## config.mk

```make
export PLATFORM = asap7
export DESIGN_NAME = branch_predictor
export DESIGN_NICKNAME = d
export VERILOG_FILES = /design/src/rtl/branch_predictor.sv
export SDC_FILE = /design/constraint.sdc
export NUM_CORES = 1
export LEC_CHECK = 0
export ABC_AREA = 1
export BUFFER_PORTS_ARGS = -buffer_cell BUFx2_ASAP7_75t_R
export CAP_MARGIN = 10
export CELL_PAD_IN_SITES_DETAIL_PLACEMENT = 1
export CELL_PAD_IN_SITES_GLOBAL_PLACEMENT = 1
export CORE_MARGIN = 1.5
export CORE_UTILIZATION = 41
export CORNER = TC
export CTS_BUF_LIST = BUFx4_ASAP7_75t_R
export CTS_CLUSTER_SIZE = 40
export DETAILED_ROUTE_END_ITERATION = 10
export HOLD_SLACK_MARGIN = 10.0
export PLACE_DENSITY_LB_ADDON = 0.1
export SLEW_MARGIN = 15
export SYNTH_ARGS = -nofsm -noshare
export SYNTH_HDL_FRONTEND = slang
export SYNTH_SLANG_ARGS = --single-unit
```

## constraint.sdc

```tcl
# times in ps, capacitances in fF
create_clock -name clk -period 420 [get_ports clk]
set_input_delay 126 -clock clk [delete_from_list [all_inputs] [get_ports clk]]
set_output_delay 126 -clock clk [all_outputs]
set_load 1 [all_outputs]
```

## src/rtl/branch_predictor.sv

```systemverilog
// branch_predictor: bimodal direction predictor. It uses a table of 2-bit
// saturating counters indexed by pc[INDEX_BITS+1:2]. It also produces a
// registered fetch redirect on a mispredict and keeps saturating statistics
// counters.

// One table entry: a 2-bit saturating up/down counter.
module bp_ctr #(
   parameter logic [1:0] CTR_INIT = 2'b01
) (
   input  logic       clk,
   input  logic       rst,
   input  logic       inc,
   input  logic       dec,
   output logic [1:0] ctr
);

   // inc and dec are never both set; each stops at its end of the range.
   always_ff @(posedge clk) begin
      if (rst)                      ctr <= CTR_INIT;
      else if (inc && ctr != 2'b11) ctr <= ctr + 2'd1;
      else if (dec && ctr != 2'b00) ctr <= ctr - 2'd1;
   end

endmodule

module branch_predictor #(
   parameter int         INDEX_BITS = 5,
   parameter logic [1:0] CTR_INIT   = 2'b01
) (
   input  logic        clk,
   input  logic        rst,
   input  logic [31:0] pred_pc,
   output logic        pred_taken,
   input  logic        upd_valid,
   input  logic [31:0] upd_pc,
   input  logic        upd_br_en,
   input  logic        upd_pred,
   input  logic [31:0] upd_target,
   output logic        redirect,
   output logic [31:0] redirect_pc,
   output logic [31:0] branch_count,
   output logic [31:0] mispredict_count
);

   localparam int DEPTH = 1 << INDEX_BITS;

   typedef struct packed {
      logic        valid;
      logic [31:0] pc;
      logic        br_en;
      logic        pred;
      logic [31:0] target;
   } upd_req_t;

   upd_req_t                  upd;
   logic [INDEX_BITS-1:0]     pred_idx;
   logic [INDEX_BITS-1:0]     upd_idx;
   logic [DEPTH-1:0][1:0]     table_q;
   logic                      mispredict;
   logic [31:0]               fix_pc;

   assign upd      = '{valid: upd_valid, pc: upd_pc, br_en: upd_br_en,
                       pred: upd_pred, target: upd_target};
   assign pred_idx = pred_pc[INDEX_BITS+1:2];
   assign upd_idx  = upd.pc[INDEX_BITS+1:2];

   // The lookup reads the registered table directly. A same-cycle update
   // to the same entry is therefore not visible until the next cycle.
   assign pred_taken = table_q[pred_idx][1];

   // Each entry has its own counter instance and its own hit decode.
   for (genvar g = 0; g < DEPTH; g++) begin : g_ent
      localparam logic [INDEX_BITS-1:0] IDX = INDEX_BITS'(g);
      logic hit;
      assign hit = upd.valid && (upd_idx == IDX);
      bp_ctr #(.CTR_INIT(CTR_INIT)) u_ctr (
         .clk (clk),
         .rst (rst),
         .inc (hit &  upd.br_en),
         .dec (hit & ~upd.br_en),
         .ctr (table_q[g])
      );
   end

   assign mispredict = upd.valid && (upd.br_en != upd.pred);
   // A taken branch resumes at its target; a not-taken branch resumes at
   // the fall-through address. The +4 wraps naturally in 32 bits.
   assign fix_pc     = upd.br_en ? upd.target : upd.pc + 32'd4;

   // The redirect pulse lasts one cycle. The PC is captured only on a
   // mispredict and holds otherwise.
   always_ff @(posedge clk) begin
      if (rst) begin
         redirect    <= 1'b0;
         redirect_pc <= '0;
      end else begin
         redirect <= mispredict;
         if (mispredict) redirect_pc <= fix_pc;
      end
   end

   // Statistics counters stick at all-ones instead of wrapping.
   always_ff @(posedge clk) begin
      if (rst) begin
         branch_count     <= '0;
         mispredict_count <= '0;
      end else begin
         if (upd.valid && branch_count != '1)     branch_count     <= branch_count + 32'd1;
         if (mispredict && mispredict_count != '1) mispredict_count <= mispredict_count + 32'd1;
      end
   end

endmodule

```

## asap7_excerpts/config.mk

```make
# From asap7/config.mk (excerpt)
# A value set with ?= is a default, which the design's own settings replace.
export DONT_USE_CELLS          = *x1p*_ASAP7* *xp*_ASAP7*
export DONT_USE_CELLS          += SDF* ICG*
export IO_PLACER_H             ?= M4
export IO_PLACER_V             ?= M5
export MIN_ROUTING_LAYER       ?= M2
export MIN_CLK_ROUTING_LAYER   ?= M4
export MAX_ROUTING_LAYER       ?= M7
```

## asap7_excerpts/tech.lef

```lef
# From asap7/lef/asap7_tech_1x_201209.lef (excerpt)
LAYER M1
  TYPE ROUTING ;
  DIRECTION VERTICAL ;
  PITCH 0.036 ;
  WIDTH 0.018 ;
END M1
LAYER M2
  TYPE ROUTING ;
  DIRECTION HORIZONTAL ;
  WIDTH 0.018 ;
  PITCH 0.045 0.036 ;
END M2
LAYER M3
  TYPE ROUTING ;
  DIRECTION VERTICAL ;
  PITCH 0.036 ;
  WIDTH 0.018 ;
END M3
LAYER M4
  TYPE ROUTING ;
  DIRECTION HORIZONTAL ;
  PITCH 0.048 ;
  WIDTH 0.024 ;
END M4
LAYER M5
  TYPE ROUTING ;
  DIRECTION VERTICAL ;
  PITCH 0.048 ;
  WIDTH 0.024 ;
END M5
LAYER M6
  TYPE ROUTING ;
  DIRECTION HORIZONTAL ;
  PITCH 0.064 ;
  WIDTH 0.032 ;
END M6
LAYER M7
  TYPE ROUTING ;
  DIRECTION VERTICAL ;
  PITCH 0.064 ;
  WIDTH 0.032 ;
  TYPE ROUTING ;
  DIRECTION VERTICAL ;
END M7
# From asap7/lef/asap7sc7p5t_28_R_1x_220121a.lef (excerpt)
SITE asap7sc7p5t
  CLASS CORE ;
  SIZE 0.054 BY 0.270 ;
END asap7sc7p5t
```

## asap7_excerpts/setRC.tcl

```tcl
# From asap7/setRC.tcl (excerpt)
# Resistance in kohm and capacitance in fF, per um of wire. Final timing uses extracted values instead.
set_layer_rc -layer M2 -resistance 4.62311E-02 -capacitance 1.84542E-01
set_layer_rc -layer M3 -resistance 3.63251E-02 -capacitance 1.53955E-01
set_layer_rc -layer M4 -resistance 2.03083E-02 -capacitance 1.89434E-01
set_layer_rc -layer M5 -resistance 1.93005E-02 -capacitance 1.71593E-01
set_layer_rc -layer M6 -resistance 1.18619E-02 -capacitance 1.76146E-01
set_layer_rc -layer M7 -resistance 1.25311E-02 -capacitance 1.47030E-01
set_wire_rc -signal -resistance 3.23151E-02 -capacitance 1.73323E-01
set_wire_rc -clock -resistance 5.13971E-02 -capacitance 1.44549E-01
```

## asap7_excerpts/cells.lib

```liberty
/* Parts of the Liberty data used for synthesis and timing (excerpt, values as in the source). It
   holds, for a selection of cell families, the type with the most total area after synthesis of the
   first run. Some cells of the worst setup path after layout of the first run are included. Delay
   tables are given for some arcs of that path. The other tables are samples, cut to their first
   index points. Units and nominal conditions, the same in each file, are given once. Everything
   else is left out. */
/* asap7/lib/NLDM/asap7sc7p5t_INVBUF_RVT_TT_nldm_220122.lib.gz */
library (asap7sc7p5t_INVBUF_RVT_TT_nldm_211120) {
  delay_model : table_lookup;
  capacitive_load_unit (1,ff);
  leakage_power_unit : "1pW";
  time_unit : "1ps";
  voltage_unit : "1V";
  nom_temperature : 25;
  nom_voltage : 0.7;
  operating_conditions (PVT_0P7V_25C) {
    process : 1;
    temperature : 25;
    voltage : 0.7;
  }
  lu_table_template (delay_template_7x7_x1) {
    variable_1 : input_net_transition;
    variable_2 : total_output_net_capacitance;
  }
  cell (BUFx3_ASAP7_75t_R) {
    area : 0.08748;
    pin (Y) {
      direction : output;
      function : "A";
      timing () {
        related_pin : "A";
        timing_sense : positive_unate;
        timing_type : combinational;
        cell_rise (delay_template_7x7_x1) {
          index_1 ("5, 10, 20, 40, 80, 160, 320");
          index_2 ("1.44, 2.88, 5.76, 11.52, 23.04, 46.08, 92.16");
          values ( \
            "15.3359, 17.743, 21.9643, 29.8402, 45.2127, 75.7325, 136.685", \
            "17.108, 19.5031, 23.7218, 31.6066, 46.9681, 77.5072, 138.462", \
            "20.3993, 22.7706, 26.961, 34.7612, 50.1283, 80.6707, 141.619", \
            "25.6271, 28.069, 32.3295, 40.228, 55.5787, 85.9752, 146.954", \
            "32.6833, 35.2581, 39.5581, 47.4627, 62.842, 93.3083, 154.336", \
            "41.9449, 44.8229, 49.3642, 57.2867, 72.6131, 103.187, 164.469", \
            "53.6869, 56.99, 62.0785, 70.2437, 85.4655, 115.86, 176.886" \
          );
        }
      }
    }
    pin (A) {
      direction : input;
      capacitance : 0.62959;
    }
  }
}
/* asap7/lib/NLDM/asap7sc7p5t_OA_RVT_TT_nldm_211120.lib.gz */
library (asap7sc7p5t_OA_RVT_TT_nldm_211120) {
  lu_table_template (delay_template_7x7_x1) {
    variable_1 : input_net_transition;
    variable_2 : total_output_net_capacitance;
  }
  cell (OAI21x1_ASAP7_75t_R) {
    area : 0.11664;
    pin (Y) {
      direction : output;
      function : "(!A1 * !A2) + (!B)";
      timing () {
        related_pin : "A2";
        timing_sense : negative_unate;
        timing_type : combinational;
        cell_fall (delay_template_7x7_x1) {
          index_1 ("5, 10, 20, 40, 80, 160, 320");
          index_2 ("0.72, 1.44, 2.88, 5.76, 11.52, 23.04, 46.08");
          values ( \
            "7.93771, 10.0274, 14.1564, 22.3488, 38.6922, 71.3622, 136.674", \
            "9.15038, 11.2579, 15.4091, 23.6117, 39.9646, 72.624, 137.934", \
            "11.1191, 13.4981, 17.8524, 26.0543, 42.4635, 75.1129, 140.378", \
            "14.0621, 16.9359, 21.9755, 30.9006, 47.2554, 79.7916, 145.194", \
            "17.9028, 21.7487, 28.0838, 38.6772, 56.7831, 89.4328, 155.082", \
            "22.6691, 27.8013, 36.4449, 50.1675, 72.1214, 108.749, 174.267", \
            "28.2211, 35.3071, 47.0391, 65.5644, 94.2023, 138.655, 212.516" \
          );
        }
      }
    }
    pin (A1) {
      direction : input;
      capacitance : 1.1124;
    }
    pin (A2) {
      direction : input;
      capacitance : 0.952497;
    }
    pin (B) {
      direction : input;
      capacitance : 1.25069;
    }
  }
}
/* asap7/lib/NLDM/asap7sc7p5t_SEQ_RVT_TT_nldm_220123.lib */
library (asap7sc7p5t_SEQ_RVT_TT_nldm_220123) {
  power_lut_template (passive_power_template_7x1) {
    variable_1 : input_transition_time;
  }
  cell (DFFHQNx1_ASAP7_75t_R) {
    area : 0.2916;
    leakage_power () {
      value : 229.737;
    }
    pin (QN) {
      direction : output;
      function : "IQN";
    }
    pin (CLK) {
      direction : input;
      capacitance : 0.474736;
      internal_power () {
        when : "(!D * !QN)";
        fall_power (passive_power_template_7x1) {
          index_1 ("5, 10, 20");
          values ( \
            "0.573837, 0.570405, 0.564506" \
          );
        }
      }
    }
    pin (D) {
      direction : input;
      capacitance : 0.558822;
    }
    ff (IQN,IQNN) {
      clocked_on : "CLK";
      next_state : "!D";
    }
  }
}
/* asap7/lib/NLDM/asap7sc7p5t_SIMPLE_RVT_TT_nldm_211120.lib.gz */
library (asap7sc7p5t_SIMPLE_RVT_TT_nldm_211120) {
  lu_table_template (delay_template_7x7_x1) {
    variable_1 : input_net_transition;
    variable_2 : total_output_net_capacitance;
  }
  power_lut_template (power_template_7x7_x1) {
    variable_1 : input_transition_time;
    variable_2 : total_output_net_capacitance;
  }
  cell (NAND2x1_ASAP7_75t_R) {
    area : 0.08748;
    leakage_power () {
      value : 91.2355;
    }
    pin (Y) {
      direction : output;
      function : "(!A) + (!B)";
      timing () {
        related_pin : "B";
        timing_sense : negative_unate;
        timing_type : combinational;
        cell_rise (delay_template_7x7_x1) {
          index_1 ("5, 10, 20, 40, 80, 160, 320");
          index_2 ("0.72, 1.44, 2.88, 5.76, 11.52, 23.04, 46.08");
          values ( \
            "8.419, 11.4826, 17.3441, 28.825, 51.5979, 97.0323, 187.847", \
            "10.162, 13.1686, 19.0423, 30.5922, 53.3917, 98.8044, 189.635", \
            "13.3084, 16.7799, 22.6515, 34.1504, 57.0868, 102.469, 193.251", \
            "17.7759, 22.5123, 29.8862, 41.8162, 64.6018, 110.272, 200.694", \
            "24.1527, 30.6965, 40.686, 55.8825, 79.3889, 124.63, 215.237", \
            "33.4962, 42.2914, 56.0224, 77.1194, 108.249, 155.287, 246.146", \
            "47.5216, 58.9688, 78.0247, 106.629, 149.89, 212.137, 307.112" \
          );
        }
      }
      internal_power () {
        related_pin : "B";
        rise_power (power_template_7x7_x1) {
          index_1 ("5, 10, 20");
          index_2 ("0.72, 1.44, 2.88");
          values ( \
            "0.193895, 0.201608, 0.207855", \
            "0.186267, 0.19231, 0.1993", \
            "0.178721, 0.183319, 0.190284" \
          );
        }
      }
    }
    pin (A) {
      direction : input;
      capacitance : 0.990183;
    }
    pin (B) {
      direction : input;
      capacitance : 0.990331;
    }
  }
  cell (NOR2x1_ASAP7_75t_R) {
    area : 0.08748;
    leakage_power () {
      value : 82.0628;
    }
    pin (Y) {
      direction : output;
      function : "(!A * !B)";
    }
    pin (A) {
      direction : input;
      capacitance : 1.00136;
    }
    pin (B) {
      direction : input;
      capacitance : 1.01718;
    }
  }
}
```

-- Word level (Yosys, flattened, before mapping)
Index checks and enable logic that the tools add are counted.
- register bits after elaboration: 161
- input port bits: 101
- output and inout port bits: 98
- word-level logic and storage cells: 466
- add/subtract/negate cells: 67
- $lt $le $gt $ge: 1
- equality and inequality tests: 66
- mux-type cells: 67
- bitwise operators: 65
- reduce and logical (&&, ||, !) cells: 164
- operator list (cell ; number):
    $mux 2 ; 65
    $reduce_bool 2->1 ; 64
    $logic_and 1x1->1 ; 99
    $eq 5x5->1 const B ; 16
    $add 2x1->2 const B ; 32
    $add 32x1->32 const B ; 2
    $and 1x1->1 ; 64
    $ne 2x2->1 const B ; 32
    $ne 32x32->1 const B ; 2
    $sub 2x1->2 const B ; 32
    $eq 5x4->1 const B ; 8
    $add 32x3->32 const B ; 1
    $mux 32 ; 1
    $eq 5x3->1 const B ; 4
    $bmux 2 s5 ; 1
    $eq 5x2->1 const B ; 2
    $lt 5x6->1 const B ; 1
    $eq 5x1->1 const B ; 1
    $logic_not 5->1 ; 1
    $ne 1x1->1 ; 1
    $not 1->1 ; 1

-- Longest topological paths before layout
Gate-level depths: netlist of the first run.
- depth after elaboration: 6
- gate-level depth with buffers: 10
- mapped depth without buffers: 10

-- By module
Synthesis of the first run repeated with hierarchy kept, for this count alone.
- cell total of the unflattened synthesis: 1653
- area total of the unflattened synthesis: 184.087 um^2
- modules (own cells, without submodules) (module ; instances ; cells each ; area each (um^2) ; sequential area each (um^2)):
    branch_predictor ; 1 ; 1173 ; 127.167 ; 28.285
    bp_ctr ; 32 ; 15 ; 1.779 ; 0.583

-- Least setup slack after synthesis of the first run
Ideal clock, no wire load.
- path kind: input -> output
- from: input pred_pc[2]
- to: output pred_taken
- arrival time: 299.4 ps
- required time: 294.0 ps
- setup slack: -5.4 ps
- cell stages on the path: 9
- path buffers: 2
- cell sequence: BUFx2 INVx1 BUFx2 AO21x1 OAI22x1 NAND2x1 AOI21x1 OAI21x1 NAND2x1
- cells in the longest elaborated chain, start to end: 2
- RTL lines (item ; line ; RTL):
    start: declaration ; 32 ; input logic [31:0] pred_pc,
    $bmux 2 s5 ; 69 ; assign pred_taken = table_q[pred_idx][1];
    $mux 2 (not written as such) ; 69 ;
    end: declaration ; 33 ; output logic pred_taken,
No other way between the ends. The select of a mux whose other input is x is not followed.

-- Worst setup path in the final report of the first run
- from: input pred_pc[3]
- to: output pred_taken
The elaborated chain is that of the path after synthesis.

-- The excerpt's cells in the synthesized netlist of the first run
- instances and area (cell type ; number ; total area (um^2)):
    DFFHQNx1 ; 161 ; 46.948
    NAND2x1 ; 165 ; 14.434
    NOR2x1 ; 163 ; 14.259
    OAI21x1 ; 87 ; 10.148
    BUFx3 ; 5 ; 0.437
    types not in the excerpt (26) ; 816 ; 71.384
    all cells ; 1397 ; 157.610

-- Worst setup path after layout of the first run, arc by arc
With extracted wires. A load is pins plus wire; the timer also models wire resistance, so a delay can differ from the table's value at that load.
- path kind: input -> output
- arrival at the input port: 126.0 ps
- arcs (cell type ; pins ; edges ; input wire delay (ps) ; slew at the input (ps) ; fanout ; load capacitance (fF) ; cell delay (ps) ; arrival at the output (ps)):
    BUFx2 ; A -> Y ; rise -> rise ; 0.0 ; 0.1 ; 2 ; 3.04 ; 19.0 ; 145.0
    BUFx4f ; A -> Y ; rise -> rise ; 0.3 ; 17.7 ; 6 ; 4.94 ; 22.6 ; 167.9
    OA21x2 ; B -> Y ; rise -> rise ; 1.0 ; 16.1 ; 1 ; 0.91 ; 23.0 ; 191.9
    OA21x2 ; B -> Y ; rise -> rise ; 0.1 ; 9.8 ; 1 ; 1.04 ; 21.9 ; 213.9
    OAI21x1 ; A2 -> Y ; rise -> fall ; 0.0 ; 10.6 ; 1 ; 1.04 ; 10.2 ; 224.1
    AOI21x1 ; A2 -> Y ; fall -> rise ; 0.1 ; 21.3 ; 1 ; 1.16 ; 16.2 ; 240.4
    OAI21x1 ; A2 -> Y ; rise -> fall ; 0.1 ; 19.5 ; 1 ; 1.11 ; 12.3 ; 252.9
    NAND2x1 ; B -> Y ; fall -> rise ; 0.1 ; 13.9 ; 1 ; 1.20 ; 13.4 ; 266.4
    BUFx3 ; A -> Y ; rise -> rise ; 0.2 ; 17.8 ; 1 ; 1.21 ; 19.3 ; 285.9
- arrival time: 286.0 ps
- required time: 294.0 ps
- setup slack: 8.0 ps

==> results of run 1 <==
==> state kept, by name, summed over array words and instances (netlist names) <==
name              cells
mispredict_count     32
branch_count         32
redirect_pc          32
redirect              1
g_ent.u_ctr.ctr      64
==> where the power goes <==
part	internal (mW)	leakage (nW)	switching [mW]	total, mW
combinational	0.0684	116	0.0921	0.161
sequential	0.464	35.3	0.00595	0.470
clock	0.0993	4.14	0.197	0.296
total	0.632	155	0.295	0.927
==> cell usage after synthesis <==
master,instances,area share [%]
INVx1,225,6.2
NAND2x1,165,9.2
NOR2x1,163,9.0
DFFHQNx1,161,30
AO21x1,143,7.9
AOI21x1,88,6.5
OAI21x1,87,6.4
OA21x2,75,4.9
AND2x2,47,2.6
BUFx2,43,2.0
AND3x1,32,1.8
OA211x2,32,2.4
OR3x1,28,1.6
MAJx2,27,2.2
NOR3x1,14,1.4
NAND3x1,11,1.1
NOR2x2,9,0.83
AOI211x1,7,0.78
NAND2x2,6,0.56
OR2x2,6,0.33
BUFx3,5,0.28
XOR2x2,5,0.51
AOI221x1,3,0.39
BUFx6f,3,0.28
XNOR2x2,3,0.31
AND4x1,2,0.13
BUFx4f,2,0.15
OAI22x1,2,0.19
AND3x4,1,0.13
INVx2,1,0.037
INVx3,1,0.046
==> layer usage <==
| metal | share of wire (%) | global-route usage [%] | vias up | wire length (microns) |
|---|---|---|---|---|
| M1 | - | - | 4853 | - |
| M2 | 42 | 20.3 | 6472 | 1590 |
| M3 | 47 | 17.9 | 419 | 1790 |
| M4 | 6.6 | 2.73 | 112 | 252 |
| M5 | 4.1 | 3.16 | 0 | 155 |
| M6 | 0 | 0 | 0 | 0 |
| M7 | 0 | 0 | - | 0 |
==> placed cells by master (no fill, tap or decap), types with 3 or more instances in the layout <==
cell type | Yosys | final
AND2x2 | 47 | 47
AO21x1 | 143 | 143
AOI21x1 | 88 | 88
BUFx3 | 5 | 18
NAND3x1 | 11 | 11
NOR3x1 | 14 | 14
BUFx6f | 3 | 11
XOR2x2 | 5 | 5
INVx2 | 1 | 11
OAI21x1 | 87 | 87
DFFHQNx1 | 161 | 160
INVx5 | 0 | 3
BUFx2 | 43 | 167
INVx6 | 0 | 7
AOI221x1 | 3 | 3
OA211x2 | 32 | 32
INVx1 | 225 | 213
INVx3 | 1 | 4
OA21x2 | 75 | 75
NOR2x1 | 163 | 163
NOR2x2 | 9 | 9
AOI211x1 | 7 | 7
NAND2x2 | 6 | 6
XNOR2x2 | 3 | 3
OR3x1 | 28 | 28
OR2x2 | 6 | 6
BUFx4 | 0 | 18
AND3x1 | 32 | 32
MAJx2 | 27 | 27
NAND2x1 | 165 | 165
==> metrics by stage <==
step	hold WS, ps	cell area (sq um)
floorplan	56.1	158
global placement	58.1	173
detailed placement	58.7	173
CTS	57.6	177
global route	56.0	177
finish	57.6	177
==> cell type report <==
| type | instances | area (sq um) | area share (%) |
|---|---|---|---|
| well taps | 144 | 4.20 | 2.37 |
| repair buffers | 199 | 15.9 | 8.99 |
| flip-flops and latches | 161 | 47.0 | 26.5 |
| inverters | 227 | 10.2 | 5.75 |
| clock inverters | 14 | 1.76 | 0.995 |
| multi-input cells | 956 | 96.4 | 54.4 |
| clock buffers | 18 | 1.84 | 1.04 |
==> logic make-up after synthesis <==
| family | share of synthesized area, % |
|---|---|
| flops | 29.8 |
| compound gates | 29.5 |
| simple gates | 28.7 |
| fa+ha+maj | 2.25 |
| xor+xnor | 0.814 |
| buf+inv | 9.02 |
==> worst reg2reg max path, stage delays in order (launching register included) <==
cell	delay [ps]
DFFHQNx1	72
NOR2x2	27
NAND2x2	30
NOR2x2	31
NAND2x2	27
OAI21x1	40
BUFx6f	43
NOR2x1	35
NAND2x1	18
AOI21x1	14
==> repair_timing <==
item / 4_1_cts / 5_1_grt
pin swaps: 4 / 6
cloned: 1 / 0
hold endpoints to repair: 0 / 0
resized for setup: 5 / 14
setup buffers: 0 / 4
setup endpoints to repair: 1 / 1
==> worst max path at each step <==
stage | from | endpoint
finish | pred_pc[3] | pred_taken
global route | g_ent[11].u_ctr.ctr[1]$_SDFFE_PP0P_ | pred_taken
CTS | pred_pc[2] | pred_taken
detailed placement | pred_pc[3] | pred_taken
global placement | pred_pc[3] | pred_taken
floorplan | pred_pc[2] | pred_taken
==> results by group, run 1 <==
Floorplan
  – DIE WIDTH: 22.6 microns
  – # IOs: 199
  – Die height: 22.6 microns
  – Initial Util: 41.5%
  – Die Area: 511 sq um
  – Site Rows: 72
  – Core area: 380 sq um

Place
  – GP Congestion: 0.564
  – Port Buffers: 171
  – DPL Wire Length: 2930 microns
  – Pre-CTS setup slack: -13.4 ps
  – Placed cell count: 1682

Worst setup path
  – Data required, critical path: 294 ps
  – Crit-path cells: BUFx2, BUFx4f, OA21x2, OA21x2, OAI21x1, AOI21x1, OAI21x1, NAND2x1, BUFx3
  – Slowest stage cell, crit path: OA21x2
  – CP Buf/Inv Count: 3
  – Worst reg2reg path endpoint: mispredict_count[31]$_SDFFE_PP0P_
  – RR Startpoint: mispredict_count[0]$_SDFFE_PP0P_
  – Startpoint Class: input port
  – Top delay family on crit path: compound AO/OA/AOI/OAI gates
  – R2r worst-path depth: 9
  – CP endpoint kind: output pin
  – Largest stage delay, worst path: 23 ps
  – Crit Path Class: input port to output pin
  – CP Depth: 9
  – Critical-path maximum fanout: 6
  – Arr. time, crit path: 286 ps
  – R2R setup slack: 68 ps

Finish
  – Area growth, synth to finish: 12.5%
  – N_diodes: 0
  – Non-filler cells, final: 1719
  – Layout Utilization: 46.7%
  – Nets: 1663
  – FILL cells: 2705
  – Share of cells above drive strength 1: 29.0%

Clocking
  – CTS buffer count: 17
  – CTS root buf: BUFx4
  – CTS tree: built
  – Max Root-Sink Buffers: 2
  – H-tree Lvls: 4
  – Worst-skew pair later-pin latency: 82 ps
  – Reg clk slew, reported paths: 29 ps
  – Hold buffers post-CTS: 0
  – Clock sinks: 161

STA
  – Clock Skew: 6.16 ps
  – Tmin final: 412 ps
  – Final WS setup: 8.01 ps
  – Final setup fails: 0
  – Slew HR: 43.9%
  – Final hold vios: 0
  – Worst Max-Slew Pin Slew: 180 ps
  – Max Clk Rate: 2430 MHz
  – RSZ-0062 raised after global routing: true
  – Setup_tns: 0 ps
  – Final Max Tran Viols: 0
  – Tcrit/Tclk final: 98.1%

Routing
  – DR iter-0 viols: 149
  – Wire per inst: 2.21 microns
  – # DRC: 0
  – Post-DRT Antenna Nets: 0
  – DR vias: 11.9k
  – TritonRoute pass-1 iters: 4
  – Routed wire length: 3790 microns
  – Mean number of vias per cell: 6.90

Run status
  – Run status: finished, final reports clean

Hold path
  – Worst min path class: flop to flop
  – Hold Startpoint: mispredict_count[2]$_SDFFE_PP0P_
  – WHS Endpoint: mispredict_count[2]$_SDFFE_PP0P_
  – Hold-critical path depth: 1

Pwr
  – Leak pwr: 155 nW
  – Pwr Total: 0.927 mW
  – PD cells: 5230 nW/um^2
  – Peak supply drop: 0.00210 V

Logic synthesis
  – Register area share after synthesis: 29.8%
  – Syn Nets: 1498
  – Post-synth cell types: 31
  – Post-Syn Area: 158 sq um
  – Yosys reg bits: 161
  – Syn Area/Cell: 0.113 sq um
  – Cells after Synth: 1397
  – Ys Warns: 1

Global routing
  – First-pass GRT wire length: 5950 microns
  – Vias in the first global route: 11.7k
  – Largest net degree at the start of global routing: 90
  – GRT Util Overall: 9.04%
  – GRT overflow: 0

Flow run
  – Max cap viols: 0
(Power assumes the default switching activity.)
==> run 2, diff against run 1 <==
Settings changed: CORE_UTILIZATION 41 to 49.
Clock period 420 ps to 500 ps, I/O delays scaled along.
==> run 2 against run 1 <==
Compared with the run above: critical path depth unchanged; critical path type unchanged; power down 17%; combinational power down 18%; clock power down 20%.
==> results by group, run 2 (synthesized netlist as in run 1, its figures left out) <==
STA
  – Tmin final: 481 ps
  – Final setup fails: 0 (unchanged)
  – Hold_ws: 58.0 ps (was 57.6 ps)
  – Final Max Tran Viols: 0 (unchanged)
  – Worst Max-Slew Pin Slew: 196 ps (was 180 ps)
  – Setup_tns: 0 ps (unchanged)
  – Max Clk Rate: 2080 MHz
  – Final hold vios: 0 (unchanged)
  – Slew HR: 38.9% (was 43.9%)
  – Clock Skew: 6.19 ps (was 6.16 ps)
  – Tcrit/Tclk final: 96.1%
  – RSZ-0062 raised after global routing: false (was true)

Clocking
  – Setup Fix Bufs, Post-CTS: 0 (unchanged)
  – Reg clk slew, reported paths: 29 ps (about the same)
  – Clock sinks: 161 (unchanged)
  – Post-CTS Resized: 0 (was 5)
  – CTS tree: built (unchanged)
  – Max Root-Sink Buffers: 2 (unchanged)
  – Worst-skew pair later-pin latency: 80 ps (was 82 ps)
  – CTS buffer count: 17 (unchanged)
  – Hold buffers post-CTS: 0 (unchanged)
  – H-tree Lvls: 4 (unchanged)
  – CTS root buf: BUFx4 (unchanged)

Worst setup path
  – CP Buf/Inv Count: 3 (unchanged)
  – Arr. time, crit path: 331 ps (was 286 ps)
  – Data required, critical path: 350 ps (was 294 ps)
  – Crit-path cells: BUFx2, BUFx3, OA21x2, OA21x2, OAI21x1, AOI21x1, OAI21x1, NAND2x1, BUFx2 (was BUFx2, BUFx4f, OA21x2, OA21x2, OAI21x1, AOI21x1, OAI21x1, NAND2x1, BUFx3)
  – Top delay family on crit path: compound AO/OA/AOI/OAI gates (unchanged)
  – CP endpoint kind: output pin (unchanged)
  – Slowest stage cell, crit path: BUFx3 (was OA21x2)
  – Startpoint Class: input port (unchanged)
  – Critical-path maximum fanout: 18 (was 6)
  – CP Depth: 9 (unchanged)
  – R2r worst-path depth: 9 (unchanged)
  – Largest stage delay, worst path: 33 ps (was 23 ps)
  – Crit Path Class: input port to output pin (unchanged)

Floorplan
  – DIE WIDTH: 20.9 microns (was 22.6 microns)
  – Core area: 314 sq um (was 380 sq um)
  – Initial Util: 50.2% (was 41.5%)
  – # IOs: 199 (unchanged)
  – Die height: 20.9 microns (was 22.6 microns)
  – Die Area: 438 sq um (was 511 sq um)
  – Site Rows: 65 (was 72)

Place
  – DPL Wire Length: 2770 microns (was 2930 microns)
  – GP Congestion: 0.559 (was 0.564)
  – Placed cell count: 1659 (was 1682)
  – Port Buffers: 171 (unchanged)
  – DP Area: 171 sq um (was 173 sq um)

Finish
  – Non-filler cells, final: 1691 (was 1719)
  – Area growth, synth to finish: 11.0% (was 12.5%)
  – Nets: 1649 (was 1663)
  – Share of cells above drive strength 1: 27.8% (was 29.0%)
  – Commonest non-fill, non-tap cell in the layout: INVx1 (unchanged)
  – Top reg by flops: g_ent.u_ctr.ctr (unchanged)
  – N_diodes: 0 (unchanged)
  – Max reg flops: 64 (unchanged)
  – FILL cells: 2512 (was 2705)
  – Final non-filler cell area: 175 sq um (was 177 sq um)
  – Commonest cells after routing, fill and taps aside: INVx1, BUFx2, NAND2x1 (unchanged)

Routing
  – Highest routing layer actually used: M5 (unchanged)
  – M3 Routed Length: 1770 microns (was 1790 microns)
  – TritonRoute pass-1 iters: 4 (unchanged)
  – Post-DRT Antenna Nets: 0 (unchanged)
  – DR vias: 11.9k (about the same)
  – Routed wire length: 3660 microns (was 3790 microns)
  – DR iter-0 viols: 215 (was 149)
  – Mean number of vias per cell: 7.05 (was 6.90)
  – Wire per inst: 2.17 microns (was 2.21 microns)
  – # DRC: 0 (unchanged)
  – M2 wire length: 1490 microns (was 1590 microns)
  – M4 wire length: 253 microns (was 252 microns)

Pwr
  – Clk network pwr share: 31.1% (was 32.0%)
  – P_int: 0.525 mW (was 0.632 mW)
  – PD cells: 4370 nW/um^2 (was 5230 nW/um^2)
  – Sequential group share of total power: 51.6% (was 50.7%)
  – Peak supply drop: 0.00174 V (was 0.00210 V)
  – Combinational Power Share: 17.2% (was 17.3%)
  – Leak pwr: 151 nW (was 155 nW)
  – Switching portion of total power: 31.4% (was 31.8%)
  – P_sw: 0.240 mW (was 0.295 mW)

Hold path
  – Worst min path class: flop to flop (unchanged)
  – Hold-critical path depth: 1 (unchanged)

Global routing
  – GRT Util Overall: 10.2% (was 9.04%)
  – Largest net degree at the start of global routing: 90 (unchanged)
  – GRT overflow: 0 (unchanged)
  – Vias in the first global route: 11.5k (was 11.7k)
  – First-pass GRT wire length: 5780 microns (was 5950 microns)

Flow run
  – Max cap viols: 0 (unchanged)

Run status
  – Run status: finished, final reports clean (unchanged)
-- run 2: changes by cell type in the layout (fill, tap and decap cells not counted), moves of 2 or more --
cell and delta:
BUFx2 +2, INVx2 -5, INVx1 +8, BUFx3 -9, INVx4 +2, INVx5 +3
BUFx6f -5, INVx6 -7
-- run 2: metal layers --
metal / GRT usage [%] / up-vias
M1: - / 4825
M2: 23.0 / 6537
M3: 20.4 / 442
M4: 2.95 / 116
M5: 3.23 / 0
M6: 0 / 0
M7: 0 / -
-- run 2: power by group through the flow --
stage               registers, mW  logic, mW  clock network (mW)
floorplan                   0.411     0.0993                   0
global placement            0.412      0.131                   0
detailed placement          0.412      0.132                   0
CTS                         0.395      0.133               0.242
global route                0.396      0.139               0.252
finish                      0.395      0.132               0.238
-- run 2: worst paths after layout --
check                                    start                                to  slack, ps
max                                 pred_pc[2]                        pred_taken         19
min           mispredict_count[2]$_SDFFE_PP0P_  mispredict_count[2]$_SDFFE_PP0P_         58
max reg2reg  mispredict_count[17]$_SDFFE_PP0P_  mispredict_count[1]$_SDFFE_PP0P_        115
min reg2reg   mispredict_count[2]$_SDFFE_PP0P_  mispredict_count[2]$_SDFFE_PP0P_         58
-- run 2: layout make-up --
cell class                      count  area (sq um)  share of cell area [%]
Clock buffer                       18          1.84                    1.05
Clock inverter                     14          1.74                   0.992
Inverter                          227          10.0                    5.74
Multi-Input combinational cell    956          96.4                    55.1
Sequential cell                   161          46.9                    26.8
Tap cell                          130          3.79                    2.17
Timing Repair Buffer              185          14.2                    8.11
-- run 2: per-stage QoR --
| stage | power, mW | utilization, % | setup WS, ps |
|---|---|---|---|
| final | 0.765 | 55.8 | 19.4 |
| after global routing | 0.787 | 55.8 | 10.4 |
| after CTS | 0.770 | 55.8 | 3.59 |
| after detailed placement | 0.544 | 54.6 | 2.28 |
| after global placement | 0.543 | 54.6 | 5.52 |
| after floorplan | 0.511 | - | 26.6 |
==> run 3, diff against run 2 <==
Settings changed: ABC_AREA 1 to default, CORE_UTILIZATION 49 to 34, SKIP_CTS_REPAIR_TIMING from default to 1.
==> run 3 against run 2 <==
Compared with the run above: sequential share of layout area increased by 2.1 points; non-clock buffer count increased by 7; die area increased by 28%; first-iteration DRC count increased by 12%; clock skew decreased by 1.0 ps; global-route usage decreased by 1.5 points; maximum frequency decreased by 3.1%; core utilization decreased by 18 points; combinational power increased by 12%.
==> results by group, run 3 <==
Logic synthesis
  – Ranking of synthesized cells by area: DFFHQNx1, OA211x2, AO21x1, INVx1, OA21x2 (was DFFHQNx1, NAND2x1, NOR2x1, AO21x1, AOI21x1)
  – Post-Syn Area: 145 sq um (was 158 sq um)
  – Ys Warns: 1 (unchanged)
  – Post-synth cell types: 35 (was 31)
  – Area leader, netlist: DFFHQNx1 (unchanged)
  – Top FF cell, synth: DFFHQNx1 (unchanged)
  – Async SR Flop Fraction: 0% (unchanged)
  – Most frequent cells after synthesis: INVx1, DFFHQNx1, AO21x1 (was INVx1, NAND2x1, NOR2x1)
  – Most common cell in the netlist: INVx1 (unchanged)
  – Cells after Synth: 1213 (was 1397)
  – Syn Area/Cell: 0.120 sq um (was 0.113 sq um)
  – Yosys reg bits: 161 (unchanged)
  – Register area share after synthesis: 32.4% (was 29.8%)
  – Syn Nets: 1314 (was 1498)
  – Area share of the largest cell type after synthesis: 32.4% (was 29.8%)

Floorplan
  – DIE WIDTH: 23.7 microns (was 20.9 microns)
  – Core area: 423 sq um (was 314 sq um)
  – Die Area: 559 sq um (was 438 sq um)
  – Die height: 23.7 microns (was 20.9 microns)
  – # IOs: 199 (unchanged)
  – Site Rows: 76 (was 65)
  – Initial Util: 34.3% (was 50.2%)

Worst setup path
  – Data required, critical path: 350 ps (about the same)
  – Crit Path Class: input port to output pin (unchanged)
  – CP most frequent cell: BUFx12f
  – Startpoint Class: input port (unchanged)
  – Top delay family on crit path: simple AND/OR/NAND/NOR gates (was compound AO/OA/AOI/OAI gates)
  – CP Buf/Inv Count: 3 (unchanged)
  – Critical-path maximum fanout: 8 (was 18)
  – Slowest stage cell, crit path: OR4x1 (was BUFx3)
  – Arr. time, crit path: 346 ps (was 331 ps)
  – Crit-path cells: BUFx12f, BUFx12f, NAND2x1, OA211x2, OR3x1, AND4x1, OR4x1, BUFx3 (was BUFx2, BUFx3, OA21x2, OA21x2, OAI21x1, AOI21x1, OAI21x1, NAND2x1, BUFx2)
  – CP endpoint kind: output pin (unchanged)
  – Largest stage delay, worst path: 44 ps (was 33 ps)

Finish
  – Area growth, synth to finish: 11.7% (was 11.0%)
  – Commonest cells after routing, fill and taps aside: BUFx2, INVx1, DFFHQNx1 (was INVx1, BUFx2, NAND2x1)
  – Multi-input logic area: 85.0 sq um (was 96.4 sq um)
  – Share of cells above drive strength 1: 33.5% (was 27.8%)
  – Commonest non-fill, non-tap cell in the layout: BUFx2 (was INVx1)
  – Non-filler cells, final: 1511 (was 1691)
  – Layout Utilization: 38.3% (was 55.8%)
  – Max reg flops: 64 (unchanged)
  – Reg area: 46.9 sq um (unchanged)
  – Final non-filler cell area: 162 sq um (was 175 sq um)
  – Top reg by flops: g_ent.u_ctr.ctr (unchanged)
  – FILL cells: 2683 (was 2512)
  – N_diodes: 0 (unchanged)
  – Nets: 1447 (was 1649)

STA
  – Final WS setup: 3.97 ps (was 19.4 ps)
  – Slew HR: 52.7% (was 38.9%)
  – RSZ-0062 raised after global routing: true (was false)
  – Final hold vios: 0 (unchanged)
  – Max Clk Rate: 2020 MHz (was 2080 MHz)
  – Tcrit/Tclk final: 99.2% (was 96.1%)
  – Tmin final: 496 ps (was 481 ps)
  – Final setup fails: 0 (unchanged)
  – Final Max Tran Viols: 0 (unchanged)
  – Worst Max-Slew Pin Slew: 151 ps (was 196 ps)
  – Hold_ws: 56.0 ps (was 58.0 ps)
  – Clock Skew: 5.18 ps (was 6.19 ps)

Routing
  – Mean number of vias per cell: 7.79 (was 7.05)
  – DR vias: 11.8k (was 11.9k)
  – M3 Routed Length: 1910 microns (was 1770 microns)
  – DR iter-0 viols: 241 (was 215)
  – Post-DRT Antenna Nets: 0 (unchanged)
  – M2 wire length: 1730 microns (was 1490 microns)
  – TritonRoute pass-1 iters: 4 (unchanged)
  – Wire per inst: 2.71 microns (was 2.17 microns)
  – M4 wire length: 251 microns (was 253 microns)
  – # DRC: 0 (unchanged)
  – Routed wire length: 4090 microns (was 3660 microns)

Place
  – Pre-CTS setup slack: -10.3 ps (was 2.28 ps)
  – DPL Wire Length: 2990 microns (was 2770 microns)
  – DP Area: 158 sq um (was 171 sq um)
  – Port Buffers: 171 (unchanged)
  – GP Congestion: 0.553 (was 0.559)
  – Placed cell count: 1478 (was 1659)

Clocking
  – Worst-skew pair later-pin latency: 84 ps (was 80 ps)
  – Clock sinks: 161 (unchanged)
  – Max Root-Sink Buffers: 2 (unchanged)
  – CTS tree: built (unchanged)
  – CTS root buf: BUFx4 (unchanged)
  – H-tree Lvls: 4 (unchanged)
  – CTS buffer count: 17 (unchanged)
  – Reg clk slew, reported paths: 27 ps (was 29 ps)

Run status
  – Run status: finished, final reports clean (unchanged)

Global routing
  – GRT Util Overall: 8.70% (was 10.2%)
  – GRT overflow: 0 (unchanged)
  – Largest net degree at the start of global routing: 76 (was 90)
  – First-pass GRT wire length: 6150 microns (was 5780 microns)
  – Vias in the first global route: 11.0k (was 11.5k)

Pwr
  – Leak pwr: 145 nW (was 151 nW)
  – Peak supply drop: 0.00142 V (was 0.00174 V)
  – PD cells: 4910 nW/um^2 (was 4370 nW/um^2)

Flow run
  – Max cap viols: 0 (unchanged)

Hold path
  – Worst min path class: flop to flop (unchanged)
==> run 3: changes by cell type after synthesis, sizes merged, moves of 27 or more <==
cell,change
NOR2,-116
NAND2,-113
OAI21,-65
INV,-61
OR3,+51
AO21,-47
OA211,+44
OR4,+43
AOI21,-42
AND4,+39
MAJ,-27
==> run 3: cell families (layout without fill, tap and decap cells) <==
group	count (synthesis)	count (layout)	share of synthesized area, %
simple gates	433	433	28.5
xor+xnor	22	22	2.43
buf+inv	244	390	9.03
flops	161	161	32.4
compound gates	353	353	27.6
==> run 3: per-stage QoR <==
step / total power [mW] / setup TNS [ps]
2_1_floorplan: 0.544 / 0
3_3_place_gp: 0.582 / -10.7
3_5_place_dp: 0.583 / -10.3
4_1_cts: 0.802 / -10.6
5_1_grt: 0.826 / -0.172
6_report: 0.796 / 0
==> run 3: per-layer routing <==
layer	global-route usage, %	vias to the layer above	part of all wire (%)
M1	-	4599	-
M2	20.1	6512	42
M3	16.8	500	47
M4	2.75	147	6.1
M5	2.99	4	4.8
M6	0	4	0
M7	0	-	0
==> run 3: cell type report <==
type	count	area share, %
multi-input cells	808	52.5
flip-flops and latches	161	29.0
repair buffers	192	9.45
inverters	166	4.52
well taps	152	2.74
clock buffers	21	1.32
clock inverters	11	0.504
==> run 3: power breakdown <==
group	total, mW	internal, mW	switching (mW)
Combinational	0.148	0.0683	0.0798
Sequential	0.419	0.404	0.0156
Clock	0.228	0.0831	0.145
Total	0.796	0.555	0.241
==> run 3: worst paths after layout <==
kind | start | endpoint | slack [ps] | depth (start not counted)
max | pred_pc[3] | pred_taken | 4 | 8
min | mispredict_count[31]$_SDFFE_PP0P_ | mispredict_count[31]$_SDFFE_PP0P_ | 56 | 1
min reg2reg | mispredict_count[31]$_SDFFE_PP0P_ | mispredict_count[31]$_SDFFE_PP0P_ | 56 | 1
max reg2reg | branch_count[1]$_SDFFE_PP0P_ | branch_count[10]$_SDFFE_PP0P_ | 139 | 5
